--- src/rtl/sdram_arb_pkg.sv ---
`default_nettype none
// sdram_arb_pkg: shared state encoding, response-FIFO entry layout and sizing helper
// for the multi-port sdram_avl arbiter.  Rev 1.0
package sdram_arb_pkg;

  typedef enum logic [1:0] {
    ST_IDLE     = 2'd0,
    ST_RD_CMD   = 2'd1,
    ST_WR_BURST = 2'd2
  } arb_state_t;

  // Entry fields are sized for the widest supported configuration (8 channels,
  // 16-bit burst lengths); the FIFO itself stores only the bits in use.
  localparam int RSP_ID_MAX_W  = 3;
  localparam int RSP_LEN_MAX_W = 16;

  typedef struct packed {
    logic [RSP_ID_MAX_W-1:0]  id;
    logic [RSP_LEN_MAX_W-1:0] len;
  } rsp_entry_t;

  function automatic int ch_id_w(input int num_ch);
    return (num_ch <= 2) ? 1 : $clog2(num_ch);
  endfunction

endpackage
`default_nettype wire

--- src/rtl/sdram_rsp_fifo.sv ---
`default_nettype none
// sdram_rsp_fifo: synchronous FIFO with registered full/empty flags; pop-while-full
// admits a push in the same cycle.  Rev 1.0
module sdram_rsp_fifo #(
  parameter int WIDTH = 11,
  parameter int DEPTH = 16
) (
  input  logic             clk,
  input  logic             rst_n,
  input  logic             push,
  input  logic [WIDTH-1:0] push_data,
  input  logic             pop,
  output logic [WIDTH-1:0] head,
  output logic             full,
  output logic             empty
);

  localparam int PTR_W = (DEPTH <= 2) ? 1 : $clog2(DEPTH);
  localparam logic [PTR_W:0] CNT_LAST = (PTR_W + 1)'(DEPTH - 1);
  localparam logic [PTR_W:0] CNT_ONE  = (PTR_W + 1)'(1);

  logic [WIDTH-1:0] mem [DEPTH];
  logic [PTR_W-1:0] wr_ptr;
  logic [PTR_W-1:0] rd_ptr;
  logic [PTR_W:0]   count;
  logic             do_push;
  logic             do_pop;

  assign do_pop  = pop & ~empty;
  assign do_push = push & (~full | do_pop);
  assign head    = mem[rd_ptr];

  always_ff @(posedge clk) begin
    if (do_push) begin
      mem[wr_ptr] <= push_data;
    end
  end

  always_ff @(posedge clk) begin
    if (!rst_n) begin
      wr_ptr <= '0;
      rd_ptr <= '0;
      count  <= '0;
      full   <= 1'b0;
      empty  <= 1'b1;
    end else begin
      if (do_push) begin
        wr_ptr <= wr_ptr + 1'b1;
      end
      if (do_pop) begin
        rd_ptr <= rd_ptr + 1'b1;
      end
      case ({do_push, do_pop})
        2'b10: begin
          count <= count + 1'b1;
          empty <= 1'b0;
          full  <= (count == CNT_LAST);
        end
        2'b01: begin
          count <= count - 1'b1;
          full  <= 1'b0;
          empty <= (count == CNT_ONE);
        end
        default: begin
        end
      endcase
    end
  end

endmodule
`default_nettype wire

--- src/rtl/sdram_avl_mport_arbiter.sv ---
`default_nettype none
// sdram_avl_mport_arbiter: round-robin N-channel Avalon-MM burst front-end for the DDR3
// sdram_avl port, with in-order read-response routing.  Rev 1.0
module sdram_avl_mport_arbiter
  import sdram_arb_pkg::*;
#(
  parameter int NUM_CH    = 4,
  parameter int DATA_W    = 256,
  parameter int ADDR_W    = 25,
  parameter int BURST_W   = 9,
  parameter int RSP_DEPTH = 16
) (
  input  logic                      sdram_afi_clk_clk,
  input  logic                      sdram_afi_reset_reset_n,
  input  logic [NUM_CH*ADDR_W-1:0]  ch_address,
  input  logic [NUM_CH*BURST_W-1:0] ch_burstcount,
  input  logic [NUM_CH*DATA_W-1:0]  ch_writedata,
  input  logic [NUM_CH-1:0]         ch_read,
  input  logic [NUM_CH-1:0]         ch_write,
  output logic [NUM_CH-1:0]         ch_waitrequest,
  output logic [NUM_CH-1:0]         ch_readdatavalid,
  output logic [DATA_W-1:0]         ch_readdata,
  output logic [ADDR_W-1:0]         sdram_avl_address,
  output logic [BURST_W-1:0]        sdram_avl_burstcount,
  output logic [DATA_W-1:0]         sdram_avl_writedata,
  output logic                      sdram_avl_read,
  output logic                      sdram_avl_write,
  output logic                      sdram_avl_beginbursttransfer,
  input  logic                      sdram_avl_waitrequest_n,
  input  logic                      sdram_avl_readdatavalid,
  input  logic [DATA_W-1:0]         sdram_avl_readdata,
  output logic                      err_rsp_underflow
);

  localparam int CH_ID_W = ch_id_w(NUM_CH);
  localparam int ENTRY_W = CH_ID_W + BURST_W;
  localparam logic [CH_ID_W:0]   NUM_CH_V = (CH_ID_W + 1)'(NUM_CH);
  localparam logic [CH_ID_W-1:0] LAST_CH  = CH_ID_W'(NUM_CH - 1);

  logic clk;
  logic rst_n;
  assign clk   = sdram_afi_clk_clk;
  assign rst_n = sdram_afi_reset_reset_n;

  arb_state_t         state;
  arb_state_t         state_nxt;
  logic [CH_ID_W-1:0] grant;
  logic [CH_ID_W-1:0] rr_ptr;
  logic [CH_ID_W-1:0] pick;
  logic [CH_ID_W:0]   slot;
  logic               pick_vld;
  logic               pick_wr;
  logic [BURST_W-1:0] pick_len;
  logic               first_cyc;
  logic [BURST_W-1:0] beat_cnt;
  logic [BURST_W-1:0] rsp_cnt;
  logic [NUM_CH-1:0]  eligible;
  logic [NUM_CH-1:0]  gnt_oh;
  logic [ADDR_W-1:0]  gnt_addr;
  logic [BURST_W-1:0] gnt_bc;
  logic [DATA_W-1:0]  gnt_wdata;
  logic               gnt_rd;
  logic               gnt_wr;
  logic               rd_accept;
  logic               wr_accept;
  logic               cmd_done;
  logic               fifo_push;
  logic               fifo_pop;
  logic               fifo_full;
  logic               fifo_empty;
  logic [ENTRY_W-1:0] fifo_wdata;
  logic [ENTRY_W-1:0] fifo_head;
  rsp_entry_t         head;
  logic               rsp_last;

  function automatic logic [BURST_W-1:0] eff_len(input logic [BURST_W-1:0] bc);
    return (bc == '0) ? BURST_W'(1) : bc;
  endfunction

  // A write never waits on the response FIFO, so it stays eligible when it is full.
  assign eligible = ch_write | (ch_read & {NUM_CH{~fifo_full}});

  always_comb begin
    pick     = rr_ptr;
    pick_vld = 1'b0;
    slot     = '0;
    for (int k = 0; k < NUM_CH; k++) begin
      slot = {1'b0, rr_ptr} + (CH_ID_W + 1)'(k);
      if (slot >= NUM_CH_V) begin
        slot = slot - NUM_CH_V;
      end
      if (!pick_vld && eligible[slot[CH_ID_W-1:0]]) begin
        pick_vld = 1'b1;
        pick     = slot[CH_ID_W-1:0];
      end
    end
  end

  always_comb begin
    gnt_addr  = '0;
    gnt_bc    = '0;
    gnt_wdata = '0;
    gnt_rd    = 1'b0;
    gnt_wr    = 1'b0;
    gnt_oh    = '0;
    pick_len  = '0;
    pick_wr   = 1'b0;
    for (int i = 0; i < NUM_CH; i++) begin
      if (grant == CH_ID_W'(i)) begin
        gnt_addr  = ch_address[i*ADDR_W +: ADDR_W];
        gnt_bc    = ch_burstcount[i*BURST_W +: BURST_W];
        gnt_wdata = ch_writedata[i*DATA_W +: DATA_W];
        gnt_rd    = ch_read[i];
        gnt_wr    = ch_write[i];
        gnt_oh[i] = 1'b1;
      end
      if (pick == CH_ID_W'(i)) begin
        pick_len = eff_len(ch_burstcount[i*BURST_W +: BURST_W]);
        pick_wr  = ch_write[i];
      end
    end
  end

  assign sdram_avl_address    = gnt_addr;
  assign sdram_avl_burstcount = gnt_bc;
  assign sdram_avl_writedata  = gnt_wdata;

  always_ff @(posedge clk) begin
    if (!rst_n) begin
      state <= ST_IDLE;
    end else begin
      state <= state_nxt;
    end
  end

  always_comb begin
    state_nxt                    = state;
    sdram_avl_read               = 1'b0;
    sdram_avl_write              = 1'b0;
    sdram_avl_beginbursttransfer = 1'b0;
    ch_waitrequest               = '1;
    rd_accept                    = 1'b0;
    wr_accept                    = 1'b0;
    case (state)
      ST_IDLE: begin
        if (pick_vld) begin
          state_nxt = pick_wr ? ST_WR_BURST : ST_RD_CMD;
        end
      end
      ST_RD_CMD: begin
        sdram_avl_read               = gnt_rd;
        sdram_avl_beginbursttransfer = first_cyc;
        ch_waitrequest               = ~(gnt_oh & {NUM_CH{sdram_avl_waitrequest_n}});
        rd_accept                    = gnt_rd & sdram_avl_waitrequest_n;
        if (rd_accept) begin
          state_nxt = ST_IDLE;
        end
      end
      ST_WR_BURST: begin
        sdram_avl_write              = gnt_wr;
        sdram_avl_beginbursttransfer = first_cyc;
        ch_waitrequest               = ~(gnt_oh & {NUM_CH{sdram_avl_waitrequest_n}});
        wr_accept                    = gnt_wr & sdram_avl_waitrequest_n;
        if (wr_accept && beat_cnt == BURST_W'(1)) begin
          state_nxt = ST_IDLE;
        end
      end
      default: begin
        state_nxt = ST_IDLE;
      end
    endcase
  end

  assign cmd_done = rd_accept | (wr_accept & (beat_cnt == BURST_W'(1)));

  always_ff @(posedge clk) begin
    if (!rst_n) begin
      grant     <= '0;
      rr_ptr    <= '0;
      beat_cnt  <= '0;
      first_cyc <= 1'b0;
    end else begin
      first_cyc <= 1'b0;
      if (state == ST_IDLE && pick_vld) begin
        grant     <= pick;
        first_cyc <= 1'b1;
        beat_cnt  <= pick_len;
      end
      if (wr_accept) begin
        beat_cnt <= beat_cnt - 1'b1;
      end
      if (cmd_done) begin
        rr_ptr <= (grant == LAST_CH) ? '0 : grant + 1'b1;
      end
    end
  end

  assign fifo_push  = rd_accept;
  assign fifo_wdata = {grant, eff_len(gnt_bc)};

  sdram_rsp_fifo #(
    .WIDTH (ENTRY_W),
    .DEPTH (RSP_DEPTH)
  ) u_rsp_fifo (
    .clk       (clk),
    .rst_n     (rst_n),
    .push      (fifo_push),
    .push_data (fifo_wdata),
    .pop       (fifo_pop),
    .head      (fifo_head),
    .full      (fifo_full),
    .empty     (fifo_empty)
  );

  assign head     = {RSP_ID_MAX_W'(fifo_head[BURST_W +: CH_ID_W]),
                     RSP_LEN_MAX_W'(fifo_head[BURST_W-1:0])};
  assign rsp_last = (RSP_LEN_MAX_W'(rsp_cnt) + RSP_LEN_MAX_W'(1)) == head.len;
  assign fifo_pop = sdram_avl_readdatavalid & ~fifo_empty & rsp_last;

  always_comb begin
    ch_readdatavalid = '0;
    for (int i = 0; i < NUM_CH; i++) begin
      ch_readdatavalid[i] = sdram_avl_readdatavalid & ~fifo_empty
                            & (head.id == RSP_ID_MAX_W'(i));
    end
  end

  assign ch_readdata = sdram_avl_readdata;

  always_ff @(posedge clk) begin
    if (!rst_n) begin
      rsp_cnt           <= '0;
      err_rsp_underflow <= 1'b0;
    end else if (sdram_avl_readdatavalid) begin
      if (fifo_empty) begin
        err_rsp_underflow <= 1'b1;
      end else if (rsp_last) begin
        rsp_cnt <= '0;
      end else begin
        rsp_cnt <= rsp_cnt + 1'b1;
      end
    end
  end

endmodule
`default_nettype wire

--- config.mk ---
export PLATFORM = ihp-sg13g2
export DESIGN_NAME = sdram_avl_mport_arbiter
export DESIGN_NICKNAME = d
export VERILOG_FILES = /design/src/rtl/sdram_arb_pkg.sv /design/src/rtl/sdram_rsp_fifo.sv /design/src/rtl/sdram_avl_mport_arbiter.sv
export SDC_FILE = /design/constraint.sdc
export NUM_CORES = 1
export LEC_CHECK = 0
export ABC_AREA = 1
export ABC_CLOCK_PERIOD_IN_PS = 4600
export CORE_AREA = 25 25 656 659
export CTS_CLUSTER_DIAMETER = 120
export DETAILED_ROUTE_END_ITERATION = 16
export DIE_AREA = 0 0 681 684
export DONT_BUFFER_PORTS = 1
export GPL_ROUTABILITY_DRIVEN = 0
export SLEW_MARGIN = 20
export SYNTH_ARGS = -nofsm -noshare
export SYNTH_HDL_FRONTEND = slang
export SYNTH_SLANG_ARGS = --single-unit
--- constraint.sdc ---
create_clock -name sdram_afi_clk_clk -period 4.6 [get_ports sdram_afi_clk_clk]
set_input_delay 0 -clock sdram_afi_clk_clk [delete_from_list [all_inputs] [get_ports sdram_afi_clk_clk]]
set_output_delay 0 -clock sdram_afi_clk_clk [all_outputs]
set_load 0.1 [all_outputs]
Word level (Yosys, flattened, before mapping)
Memory sizes are Yosys's and may differ from the RTL's. A register that Yosys moved wholly into a read port is not among the register bits.
Cells that the tools add are included.
{ "totals": {"reg_bits": 41, "ramBits": 176, "n_memories": 1} }
{ "memory_table": {"columns": ["name", "words", "width", "rd", "rd_ports_with_merged_regs", "write_ports", "line_no", "source"], "rows": [
  ["u_rsp_fifo.mem", 16, 11, 1, 1, 1, "sdram_rsp_fifo.sv:22", "logic [WIDTH-1:0] mem [DEPTH];"]
]} }
{ "classes": {"addsub": 15, "n_bitwise": 19, "eq_ne": 20, "reduce_logical": 23, "n_lt_le_gt_ge": 8, "muxes": 80} }
{ "op_table": {"columns": ["operator", "count"], "rows": [
  ["256-bit 2-to-1 mux", 4],
  ["9-bit 2-to-1 mux", 16],
  ["25-bit 2-to-1 mux", 4],
  ["9-bit zero test", 5],
  ["1-bit 2-to-1 mux", 32],
  ["2-bit 2-to-1 mux", 13],
  ["2-bit == test, second input constant", 8],
  ["2-bit by 3-bit < comparator with 1-bit output, second input constant", 4],
  ["4-bit 2-to-1 mux", 3],
  ["1-bit bitwise AND", 11],
  ["9-bit by 1-bit adder with 10-bit output, second input constant", 1],
  ["10-bit by 9-bit == test with 1-bit output", 1],
  ["2-bit by 1-bit == test with 1-bit output, second input constant", 5],
  ["5-bit case mux with 2 select lines", 1],
  ["9-bit by 1-bit adder with 9-bit output, second input constant", 1],
  ["9-bit by 1-bit == test with 1-bit output, second input constant", 1],
  ["3-bit >= comparator, second input constant", 3],
  ["9-bit by 1-bit subtractor with 9-bit output, second input constant", 1],
  ["4-bit by 1-bit adder with 4-bit output, second input constant", 2],
  ["4-bit bitwise AND", 2],
  ["1-bit binary-select mux with 2-bit select", 4],
  ["2-bit by 1-bit subtractor with 2-bit output, second input constant", 4],
  ["2-bit by 2-bit adder with 3-bit output, second input constant", 2],
  ["2-bit zero test", 3],
  ["other kinds (21)", 34]
]} }

Longest topological paths before layout
Gate-level depths: netlist of run 1.
{ "depth": {"ltp_word": 23, "mapped_depth": 22, "mapped_depth_nobuf": 19} }

Hierarchy
A second synthesis of run 1 with hierarchy kept.
{ "unflattened": {"cells_unflattened": 2766, "hier_area_um2": 33060.1} }
{ "by_module_without_submodules": {"columns": ["module", "cells_each", "seq_area_each_um2", "area_each_um2", "n_inst"], "rows": [
  ["sdram_rsp_fifo", 1124, 9552.8, 17287.6, 1],
  ["sdram_avl_mport_arbiter", 1642, 1273.7, 15772.5, 1]
]} }

Least setup slack after synthesis of run 1
No wires, ideal clock.
{ "synth_path": {"path_kind": "register -> register", "from": "register grant[0]", "to": "memory u_rsp_fifo.mem[7][9]", "setup_slack_ns": 2.287, "arrival_ns": 2.185, "path_stages_with_launch": 16, "synth_period_minus_slack_ns": 2.313, "path_cell_list": "dfrbpq_1 -> buf_1 -> inv_1 -> nor2_1 -> buf_1 -> a22oi_1 -> inv_1 -> a221oi_1 -> nor2_1 -> nand2_2 -> a21oi_2 -> buf_8 -> nand3_1 -> buf_4 -> buf_4 -> o21ai_1"} }
{ "synth_via": {"elab_chain_cells": 10, "word_cells_on_any_way": 13, "classes_between": "eq/ne: 3; mux: 7; bitwise: 2; reduce/logical: 1"} }
{ "synth_lines": {"columns": ["element", "line_no", "source"], "rows": [
  ["start: declaration", "sdram_avl_mport_arbiter.sv:47", "logic [CH_ID_W-1:0] grant;"],
  ["start signal: assignment", "sdram_avl_mport_arbiter.sv:185", "grant <= pick;"],
  ["2-bit zero test", "sdram_avl_mport_arbiter.sv:109", "if (grant == CH_ID_W'(i)) begin"],
  ["1-bit 2-to-1 mux (4 in a row)", "sdram_avl_mport_arbiter.sv:109", null],
  ["1-bit bitwise AND", "sdram_avl_mport_arbiter.sv:154", "rd_accept = gnt_rd & sdram_avl_waitrequest_n;"],
  ["1-bit 2-to-1 mux", "sdram_avl_mport_arbiter.sv:144", "case (state)"],
  ["1-bit bitwise AND", "sdram_rsp_fifo.sv:30", "assign do_push = push & (~full | do_pop);"],
  ["1-bit 2-to-1 mux", "sdram_rsp_fifo.sv:34", "if (do_push) begin"],
  ["1-bit 2-to-1 mux (not written as such)", "sdram_rsp_fifo.sv:35", "mem[wr_ptr] <= push_data;"],
  ["end: declaration", "sdram_rsp_fifo.sv:22", null]
]} }
Several ways; a longest one is shown, not always the timed one.

Worst setup path after layout of run 1
{ "layout_path": {"from": "register grant[0]", "to": "output port sdram_avl_writedata[185]"} }
{ "layout_via": {"elab_chain_cells": 5, "word_cells_on_any_way": 8, "classes_between": "eq/ne: 3; mux: 4; reduce/logical: 1"} }
{ "layout_lines": {"columns": ["element", "line_no", "source"], "rows": [
  ["2-bit zero test", "sdram_avl_mport_arbiter.sv:109", null],
  ["256-bit 2-to-1 mux (3 in a row)", "sdram_avl_mport_arbiter.sv:109", null],
  ["256-bit 2-to-1 mux *", "sdram_avl_mport_arbiter.sv:109", null],
  ["end: declaration", "sdram_avl_mport_arbiter.sv:25", "output logic [DATA_W-1:0] sdram_avl_writedata,"]
]} }
Mark *: on every way between the ends. The rest lies on a longest branch, timed or not.

==> out/metrics.cfg, run 1 <==
[run_status]
status = finished clean

[worst_setup_path]
cp-start-kind = flop
crit_fanout = 8
end_kind = output pin
path_class = flop to output pin
arrival_ps = 3900
crit_required_ps = 4600

[clock_network]
cts_tree = done
h-tree-depth = 2
insertion_delay_ps = 270
cts-root-buf = buf_16
cts_buffers = 33
postCtsSetupRepairBufs = 0
cts.sinks = 221
clockBufferDepth = 3
path_clk_slew_ps = 30

[timing]
finalCriticalPeriod_ps = 3900
relSlewSlack = 0.464
rsz0062_at_grt = false
fin_ws_ps = 705
setup_viol = 0
fin_setup_tns_ps = 0
skew_ps = 8.52
slew_violations = 0
drv_fanout = 0
tightest_slew_ps = 1350
fin_crit_sh = 0.847
hold_viol = 0
max_freq_mhz = 257

[floorplanning]
fp.dieW_microns = 681
die_y_microns = 684
ios = 1986
taps = 0
rows = 167
design.core.area_sq_um = 398000
start_util = 0.0877
die-area_sq_um = 466000

[logic_synthesis]
yosys-top-cells-area = dfrbpq_1 (31%), a22oi_1 (18%), nand2_1 (14%)
yosys_warnings = 1
ys_ff_latch = 221
synth.top_cell.area_share = 0.311
synthCells = 2951
ys_seq_area_frac = 0.311
syn_avg_cell_area_sq_um = 11.8
synth_cell_types = 32
yosys.area.top_type = dfrbpq_1
netlist_area_sq_um = 34900

[drt]
first_iter_violations = 4090
vias = 26900
drc = 0
antenna_left = 0
post_drt_wl_per_cell_microns = 141
drt-total-wl_microns = 453000
viasPerCell = 8.36
firstDrtPassIters = 5

[min_path]
hold_path_class = primary input to output pin

[cells_and_area]
final.fill_count = 30300
post-route-util = 0.0948
nets = 4555
drive_gt1_frac = 0.0720
final_cell_mix = nand2_1 (692), a22oi_1 (575), buf_1 (342), dfrbpq_1 (221), tiehi (221)
fin_cells = 3212
layout_commonest_cell = nand2_1
syn2layout_area_growth_pct = 8.09

[power_and_ir_drop]
total_power_mw = 16.7
ir_drop_v = 0.0208
leakage_nw = 22500
power_density_nw_per_um2 = 442

[placed_design]
port_buffers = 0
dpl.cell_count = 3061
placement.setup.worst_slack_ps = 1040
place_hpwl_microns = 430000

[grt]
grt_pass1_vias = 22900
grt_usage = 0.120
grt_pass1_wl_microns = 506000
grt.overflow.total = 0
antenna_found_initial = 257
grt_start_max_net_pins = 17

[job]
cap_violations = 0

[routing by layer]
| metal | vias to the layer above | GRT usage | routed length, microns |
|---|---|---|---|
| Metal5 | - | 0.00363 | 8190 |
| Metal4 | 757 | 0.0474 | 56800 |
| Metal3 | 2649 | 0.212 | 218000 |
| Metal2 | 13000 | 0.220 | 171000 |
| Metal1 | 10400 | - | - |
[Yosys cell counts (all sizes together)]
cell type	instances
nor2	102
a21oi	87
inv	114
nand2	787
nand4	11
and2	4
xnor2	11
buf	531
a22oi	575
dfrbpq	221
nand3	210
nor4	13
nor3	19
and3	9
nand2b	55
o21ai	140
a221oi	1
tiehi	1
nand3b	20
a21o	2
xor2	3
nor2b	35
[sequential cells by signal, indices dropped and copies added (netlist names), named ones only]
| register | count |
|---|---|
| beat_cnt | 9 |
| err_rsp_underflow | 1 |
| first_cyc | 1 |
| grant | 2 |
| rr_ptr | 2 |
| rsp_cnt | 9 |
| state | 2 |
| u_rsp_fifo.count | 5 |
| u_rsp_fifo.empty | 1 |
| u_rsp_fifo.full | 1 |
| u_rsp_fifo.mem | 176 |
| u_rsp_fifo.rd_ptr | 4 |
| u_rsp_fifo.wr_ptr | 4 |
[worst paths after layout]
check | slack [ps] | end | cells after the start | start
worst max-delay path | 700 | sdram_avl_writedata[185] | 11 | grant[0]
worst min-delay path | 0.08 | ch_readdata[17] | 0 | sdram_avl_readdata[17]
worst max register to register | 930 | u_rsp_fifo.mem[10][4] | 23 | flop
worst min register to register | 290 | u_rsp_fifo.mem[4][5] | 2 | u_rsp_fifo.mem[4][5]
[cells by family (layout without fill, tap and decap cells)]
logic type	after synthesis	count (layout)	synth area share
XOR/XNOR	14	14	0.00583
AND/OR/NAND/NOR	1265	1265	0.298
AO/OA/AOI/OAI	805	805	0.239
buffers and inverters	645	600	0.146
flip-flops	221	221	0.311
other	1	307	0.000208
[through the flow]
stage,area [sq um],hold slack [ps]
2_1_floorplan,36500,128
3_3_place_gp,35200,0.398
3_5_place_dp,35200,0.398
4_1_cts,37200,0.398
5_1_grt,37600,0.633
6_report,37700,0.0817
[cell type report]
| class | count | area (sq um) | share of cell area |
|---|---|---|---|
| diodes | 86 | 468 | 0.0124 |
| clock buffers | 34 | 1520 | 0.0403 |
| tie cells | 221 | 1600 | 0.0425 |
| flip-flops and latches | 221 | 10800 | 0.287 |
| multi-input cells | 2084 | 18900 | 0.502 |
| repair buffers | 452 | 3710 | 0.0982 |
| inverters | 114 | 640 | 0.0170 |
[where the power goes]
| part | internal, mW | switching [mW] |
|---|---|---|
| sequential | 2.79 | 0.0692 |
| clock | 1.06 | 0.598 |
| combinational | 1.39 | 10.7 |
[repair_timing]
item                      CTS  global route
hold endpoints to repair   30             0
hold buffers               29             0
gates resized for setup     0             0
[worst max-delay path: stages (launching register included)]
cell and delay, ps:
dfrbpq_1 280, inv_1 80, nor2_1 510, buf_1 310, buf_1 210, buf_1 260, buf_1 290, buf_1 350
buf_1 250, buf_1 230, a22oi_1 230, nand2_1 590
No activity file was read; power rests on OpenSTA's default activity.
==> inputs of run 2 (changes only) <==
--- a/config.mk
+++ b/config.mk
@@ -6,7 +6,7 @@
 export NUM_CORES = 1
 export LEC_CHECK = 0
 export ABC_AREA = 1
-export ABC_CLOCK_PERIOD_IN_PS = 4600
+export ABC_CLOCK_PERIOD_IN_PS = 3800
 export CORE_AREA = 25 25 656 659
 export CTS_CLUSTER_DIAMETER = 120
 export DETAILED_ROUTE_END_ITERATION = 16
==> constraint.sdc (replaced) <==
create_clock -name sdram_afi_clk_clk -period 3.8 [get_ports sdram_afi_clk_clk]
set_input_delay 0 -clock sdram_afi_clk_clk [delete_from_list [all_inputs] [get_ports sdram_afi_clk_clk]]
set_output_delay 0 -clock sdram_afi_clk_clk [all_outputs]
set_load 0.1 [all_outputs]
==> out/metrics.cfg, run 2 (synthesized netlist as in run 1, its figures left out) <==
[floorplanning]
rows = 167
fp.dieW_microns = 681
die_y_microns = 684
ios = 1986
start_util = 0.0877
design.core.area_sq_um = 398000
taps = 0
die-area_sq_um = 466000

[drt]
drc = 0
first_iter_violations = 4044
firstDrtPassIters = 7
viasPerCell = 8.08
vias = 27600
drt-total-wl_microns = 454000
antenna_left = 0
post_drt_wl_per_cell_microns = 133

[timing]
fin_setup_tns_ps = 0
tightest_slew_ps = 987
relSlewSlack = 0.606
finalCriticalPeriod_ps = 3400
fin_ws_ps = 400
fin_crit_sh = 0.895
hold_viol = 0
skew_ps = 10.4
slew_violations = 0
max_freq_mhz = 294
setup_viol = 0
drv_fanout = 1
rsz0062_at_grt = false

[worst_setup_path]
worst_r2r_path_depth = 16
path_class = flop to output pin
crit_fanout = 8
crit_required_ps = 3800
end_kind = output pin
cp-start-kind = flop
arrival_ps = 3400
rrSetupSlack_ps = 590
r2r_end = beat_cnt[3]
rr_startpoint = u_rsp_fifo.full

[cells_and_area]
drive_gt1_frac = 0.116
largest_reg_flops = 176
largest_register = u_rsp_fifo.mem
layout_commonest_cell = nand2_1
syn2layout_area_growth_pct = 16.2
reg.largest.list = u_rsp_fifo.mem x176, beat_cnt x9, rsp_cnt x9
nets = 4718
seq_area_sq_um = 10800
multi_input_area_sq_um = 18900
final.fill_count = 30100
final_cell_mix = nand2_1 (692), a22oi_1 (575), buf_1 (349), dfrbpq_1 (221), tiehi (221)

[grt]
antenna_found_initial = 261
grt.overflow.total = 0
grt_start_max_net_pins = 18
grt_pass1_wl_microns = 510000
grt_usage = 0.121
grt_pass1_vias = 23700

[placed_design]
placement.setup.worst_slack_ps = 747
place_hpwl_microns = 431000
port_buffers = 0

[min_path]
whs_endpoint = ch_readdata[17]
hold_depth = 0
hold_path_class = primary input to output pin
min-delay-start = sdram_avl_readdata[17]

[power_and_ir_drop]
ir_drop_v = 0.0270
leakage_nw = 22400
power_density_nw_per_um2 = 532

[clock_network]
cts-root-buf = buf_16
cts.sinks = 221
path_clk_slew_ps = 30
clockBufferDepth = 3
cts_tree = done
insertion_delay_ps = 270
cts_buffers = 33
postCtsSetupRepairBufs = 0
h-tree-depth = 2

[run_status]
status = finished with violations
violations = fanout limit

[job]
cap_violations = 0

## run 2: cell types whose count changed in the layout (fill, tap and decap cells not counted), sizes merged
cell | before | now
buf | 457 | 619
antennanp | 86 | 123
dlygate4sd3 | 29 | 30
## run 2: worst max-delay path by stage
stage                         from                  endpoint  cells past startpoint  slack (ps)
after floorplan           grant[0]      u_rsp_fifo.mem[7][9]                     15        1490
after global placement    grant[0]    sdram_avl_writedata[7]                     10         740
after detailed placement  grant[0]    sdram_avl_writedata[7]                     10         750
after CTS                 grant[0]    sdram_avl_writedata[7]                     10         360
after global routing      grant[0]  sdram_avl_writedata[141]                     13         130
final                     grant[0]  sdram_avl_writedata[141]                     13         400
## run 2: layout make-up
| cell class | instances | area share |
|---|---|---|
| clock buffer | 34 | 0.0375 |
| tie | 221 | 0.0396 |
| antenna | 123 | 0.0165 |
| multi-input combinational | 2084 | 0.467 |
| sequential | 221 | 0.267 |
| timing repair buffer | 615 | 0.156 |
| inverter | 114 | 0.0158 |
## run 2: critical path, cell delays in order (launching register included)
cell	delay (ps)
dfrbpq_1	280
inv_1	70
nor2_1	290
buf_1	320
buf_1	440
buf_1	320
buf_1	230
buf_1	190
buf_1	200
buf_1	170
buf_1	170
a22oi_1	170
nand2_1	80
buf_4	180
## run 2: per-layer routing
metal / vias up / wire length (microns) / track usage
Metal1: 10800 / - / -
Metal2: 13500 / 174000 / 0.220
Metal3: 2715 / 219000 / 0.215
Metal4: 621 / 53500 / 0.0483
Metal5: - / 7310 / 0.00255
## run 2: power by group
group          switching (mW)  total [mW]  internal (mW)
clock network           0.739        2.04           1.28
registers              0.0894        3.47           3.38
logic                    13.2        16.0           2.86
total                    14.0        21.6           7.52
## run 2: timing repair
action                    in CTS  in global routing
resized for setup              0                  0
hold endpoints to repair      32                  0
hold buffers                  30                  0
## run 2: stage by stage
step	util	hold slack [ps]	power, mW	instance area [sq um]	std cells
final	0.102	0.0817	21.6	40500	3412
after global routing	0.101	0.633	22.3	40300	3369
after CTS	0.100	0.398	21.6	39900	3287
after detailed placement	0.0951	0.398	19.5	37800	3223
after global placement	0.0951	0.398	19.5	37800	3223
after floorplan	-	128	13.3	36500	3171
==> inputs of run 3 (changes only) <==
--- a/config.mk
+++ b/config.mk
@@ -7,13 +7,15 @@
 export LEC_CHECK = 0
 export ABC_AREA = 1
 export ABC_CLOCK_PERIOD_IN_PS = 3800
-export CORE_AREA = 25 25 656 659
+export CAP_MARGIN = 20
+export CORE_AREA = 25 25 658 661
 export CTS_CLUSTER_DIAMETER = 120
 export DETAILED_ROUTE_END_ITERATION = 16
-export DIE_AREA = 0 0 681 684
+export DIE_AREA = 0 0 683 686
 export DONT_BUFFER_PORTS = 1
 export GPL_ROUTABILITY_DRIVEN = 0
 export SLEW_MARGIN = 20
 export SYNTH_ARGS = -nofsm -noshare
 export SYNTH_HDL_FRONTEND = slang
+export SYNTH_HIERARCHICAL = 1
 export SYNTH_SLANG_ARGS = --single-unit
==> out/metrics.cfg, run 3 <==
[cells_and_area]
final.fill_count = 30500
nets = 4459
drive_gt1_frac = 0.0686
largest_register = u_rsp_fifo/mem
layout_commonest_cell = nand2_1
final_cell_mix = nand2_1 (661), a22oi_1 (579), buf_1 (363), o21ai_1 (242)
largest_reg_flops = 176
reg.largest.list = u_rsp_fifo/mem x176, beat_cnt x9, rsp_cnt x9
syn2layout_area_growth_pct = 10.9

[drt]
drc = 0
antenna_left = 0
viasPerCell = 8.50
post_drt_wl_per_cell_microns = 156
vias = 26300
firstDrtPassIters = 5
first_iter_violations = 3953
drt-total-wl_microns = 483000

[min_path]
hold_path_class = primary input to output pin
min-delay-start = sdram_avl_readdata[37]

[timing]
finalCriticalPeriod_ps = 3350
slew_violations = 0
fin_setup_tns_ps = 0
fin_crit_sh = 0.882
skew_ps = 7.97
drv_fanout = 0
tightest_slew_ps = 1260
rsz0062_at_grt = false
hold_viol = 0
max_freq_mhz = 298
setup_viol = 0
relSlewSlack = 0.497

[clock_network]
postCtsSetupRepairBufs = 0
cts.sinks = 221
path_clk_slew_ps = 30
cts_buffers = 33
clockBufferDepth = 3
h-tree-depth = 2
cts_tree = done
cts-root-buf = buf_16
insertion_delay_ps = 260

[worst_setup_path]
rrSetupSlack_ps = 450
crit_chain = buf_1, buf_1, buf_1, buf_1, nand2_1, nand3_1, nand3_1, nand2_1, xor2_1, and3_1, nand2_1, nor3_1, nand3_1, nor4_2, inv_2, nor2_1, nand2_2, nand2_2, nand2_2, nor3_2, nand2_2, buf_1, o21ai_1
cp.buffers_inverters = 6
path_class = flop to flop
worst-path-stages = 23
arrival_ps = 3480
crit_top_cell = buf_1
crit_required_ps = 3930
path_delay_family = simple AND/OR/NAND/NOR gates
cpPeakStageDelay_ps = 260
cp-start-kind = flop
r2r_end = u_rsp_fifo/mem[12][2]
crit_fanout = 8
cp-endpoint = u_rsp_fifo/mem[12][2]
worst_r2r_path_depth = 23
end_kind = flop
crit_path_top_delay_cell = nor3_2

[placed_design]
place_hpwl_microns = 461000
port_buffers = 0

[logic_synthesis]
yosys.area.top_type = dfrbpq_1
yosys.cell_count.top_type = nand2_1
ys_ff_latch = 221
ys_seq_area_frac = 0.327
yosys_warnings = 4
synthMuxAreaShare = 0
netlist_area_sq_um = 33100
synthSimpleGateAreaFrac = 0.238
synth-compound-area-share = 0.285
synth.top_cell.area_share = 0.327
synth_comb_area_leader = compound AO/OA/AOI/OAI gates
synth_cell_types = 36
synth-xor-area-share = 0.0110
synthCells = 2766
synth_commonest_cells = nand2_1 (661), a22oi_1 (579), buf_1 (432), o21ai_1 (242), dfrbpq_1 (221)
ys.flop_type = dfrbpq_1
yosys-top-cells-area = dfrbpq_1 (33%), a22oi_1 (19%), nand2_1 (15%)
syn_avg_cell_area_sq_um = 12.0

[floorplanning]
ios = 1986
taps = 0
start_util = 0.0829
design.core.area_sq_um = 399000
die_y_microns = 686
fp.dieW_microns = 683
die-area_sq_um = 469000
rows = 167

[grt]
antenna_found_initial = 318
grt_usage = 0.127
grt.overflow.total = 0
grt_start_max_net_pins = 17
grt_pass1_wl_microns = 530000
grt_pass1_vias = 22100

[run_status]
status = finished clean

[job]
cap_violations = 0

[run 3: cell count changes in the layout (fill, tap and decap cells not counted), sizes merged, moves of 8 or more]
cell | before | now
nand3 | 210 | 105
buf | 619 | 515
o21ai | 140 | 242
nand2 | 787 | 687
antennanp | 123 | 58
nand2b | 55 | 12
nor3 | 19 | 31
nor2 | 102 | 91
nand4 | 11 | 3
[run 3: cell families (layout without fill, tap and decap cells)]
family                 count (synthesis)  in the layout
buffers and inverters                609            654
XOR/XNOR                              25             25
AO/OA/AOI/OAI                        917            917
flip-flops                           221            221
other                                  2            279
AND/OR/NAND/NOR                      992            992
[run 3: final cells by class]
class / count / area, sq um / share of cell area
inverter: 116 / 648 / 0.0176
sequential: 221 / 10800 / 0.295
timing repair buffer: 504 / 4140 / 0.113
antenna: 58 / 316 / 0.00860
multi-input combinational: 1934 / 17700 / 0.481
tie: 221 / 1600 / 0.0437
clock buffer: 34 / 1520 / 0.0414
[run 3: metrics by stage]
| step | area, sq um | hold WS (ps) | cells | setup WS, ps | utilization |
|---|---|---|---|---|---|
| detailed placement | 34500 | 0.398 | 2971 | 542 | 0.0864 |
| global route | 36500 | 0.712 | 3059 | 226 | 0.0916 |
| global placement | 34500 | 0.398 | 2971 | 655 | 0.0864 |
| finish | 36700 | 0.0829 | 3088 | 447 | 0.0920 |
| CTS | 36400 | 0.398 | 3028 | 524 | 0.0911 |
| floorplan | 34700 | 120 | 2985 | 1510 | - |
[run 3: what timing repair did]
| action | CTS | global route |
|---|---|---|
| hold buffers | 23 | 0 |
| gates resized for setup | 0 | 0 |
| hold endpoints to repair | 27 | 0 |
[run 3: metal layers]
| layer | vias to the layer above | wire [microns] | global-route usage |
|---|---|---|---|
| Metal5 | - | 14300 | 0.0112 |
| Metal4 | 616 | 42500 | 0.0288 |
| Metal3 | 2741 | 225000 | 0.215 |
| Metal2 | 12900 | 201000 | 0.258 |
| Metal1 | 10000 | - | - |
[run 3: worst min path at each step]
stage,end,cells after the start
after floorplan,err_rsp_underflow,2
after global placement,ch_readdata[35],0
after detailed placement,ch_readdata[35],0
after CTS,ch_readdata[35],0
after global routing,ch_readdata[35],0
final,ch_readdata[37],0
Power of run 3 is left out: the tool's default activity adds up to more than one toggle a clock period on the data nets, which glitch-free logic cannot reach.
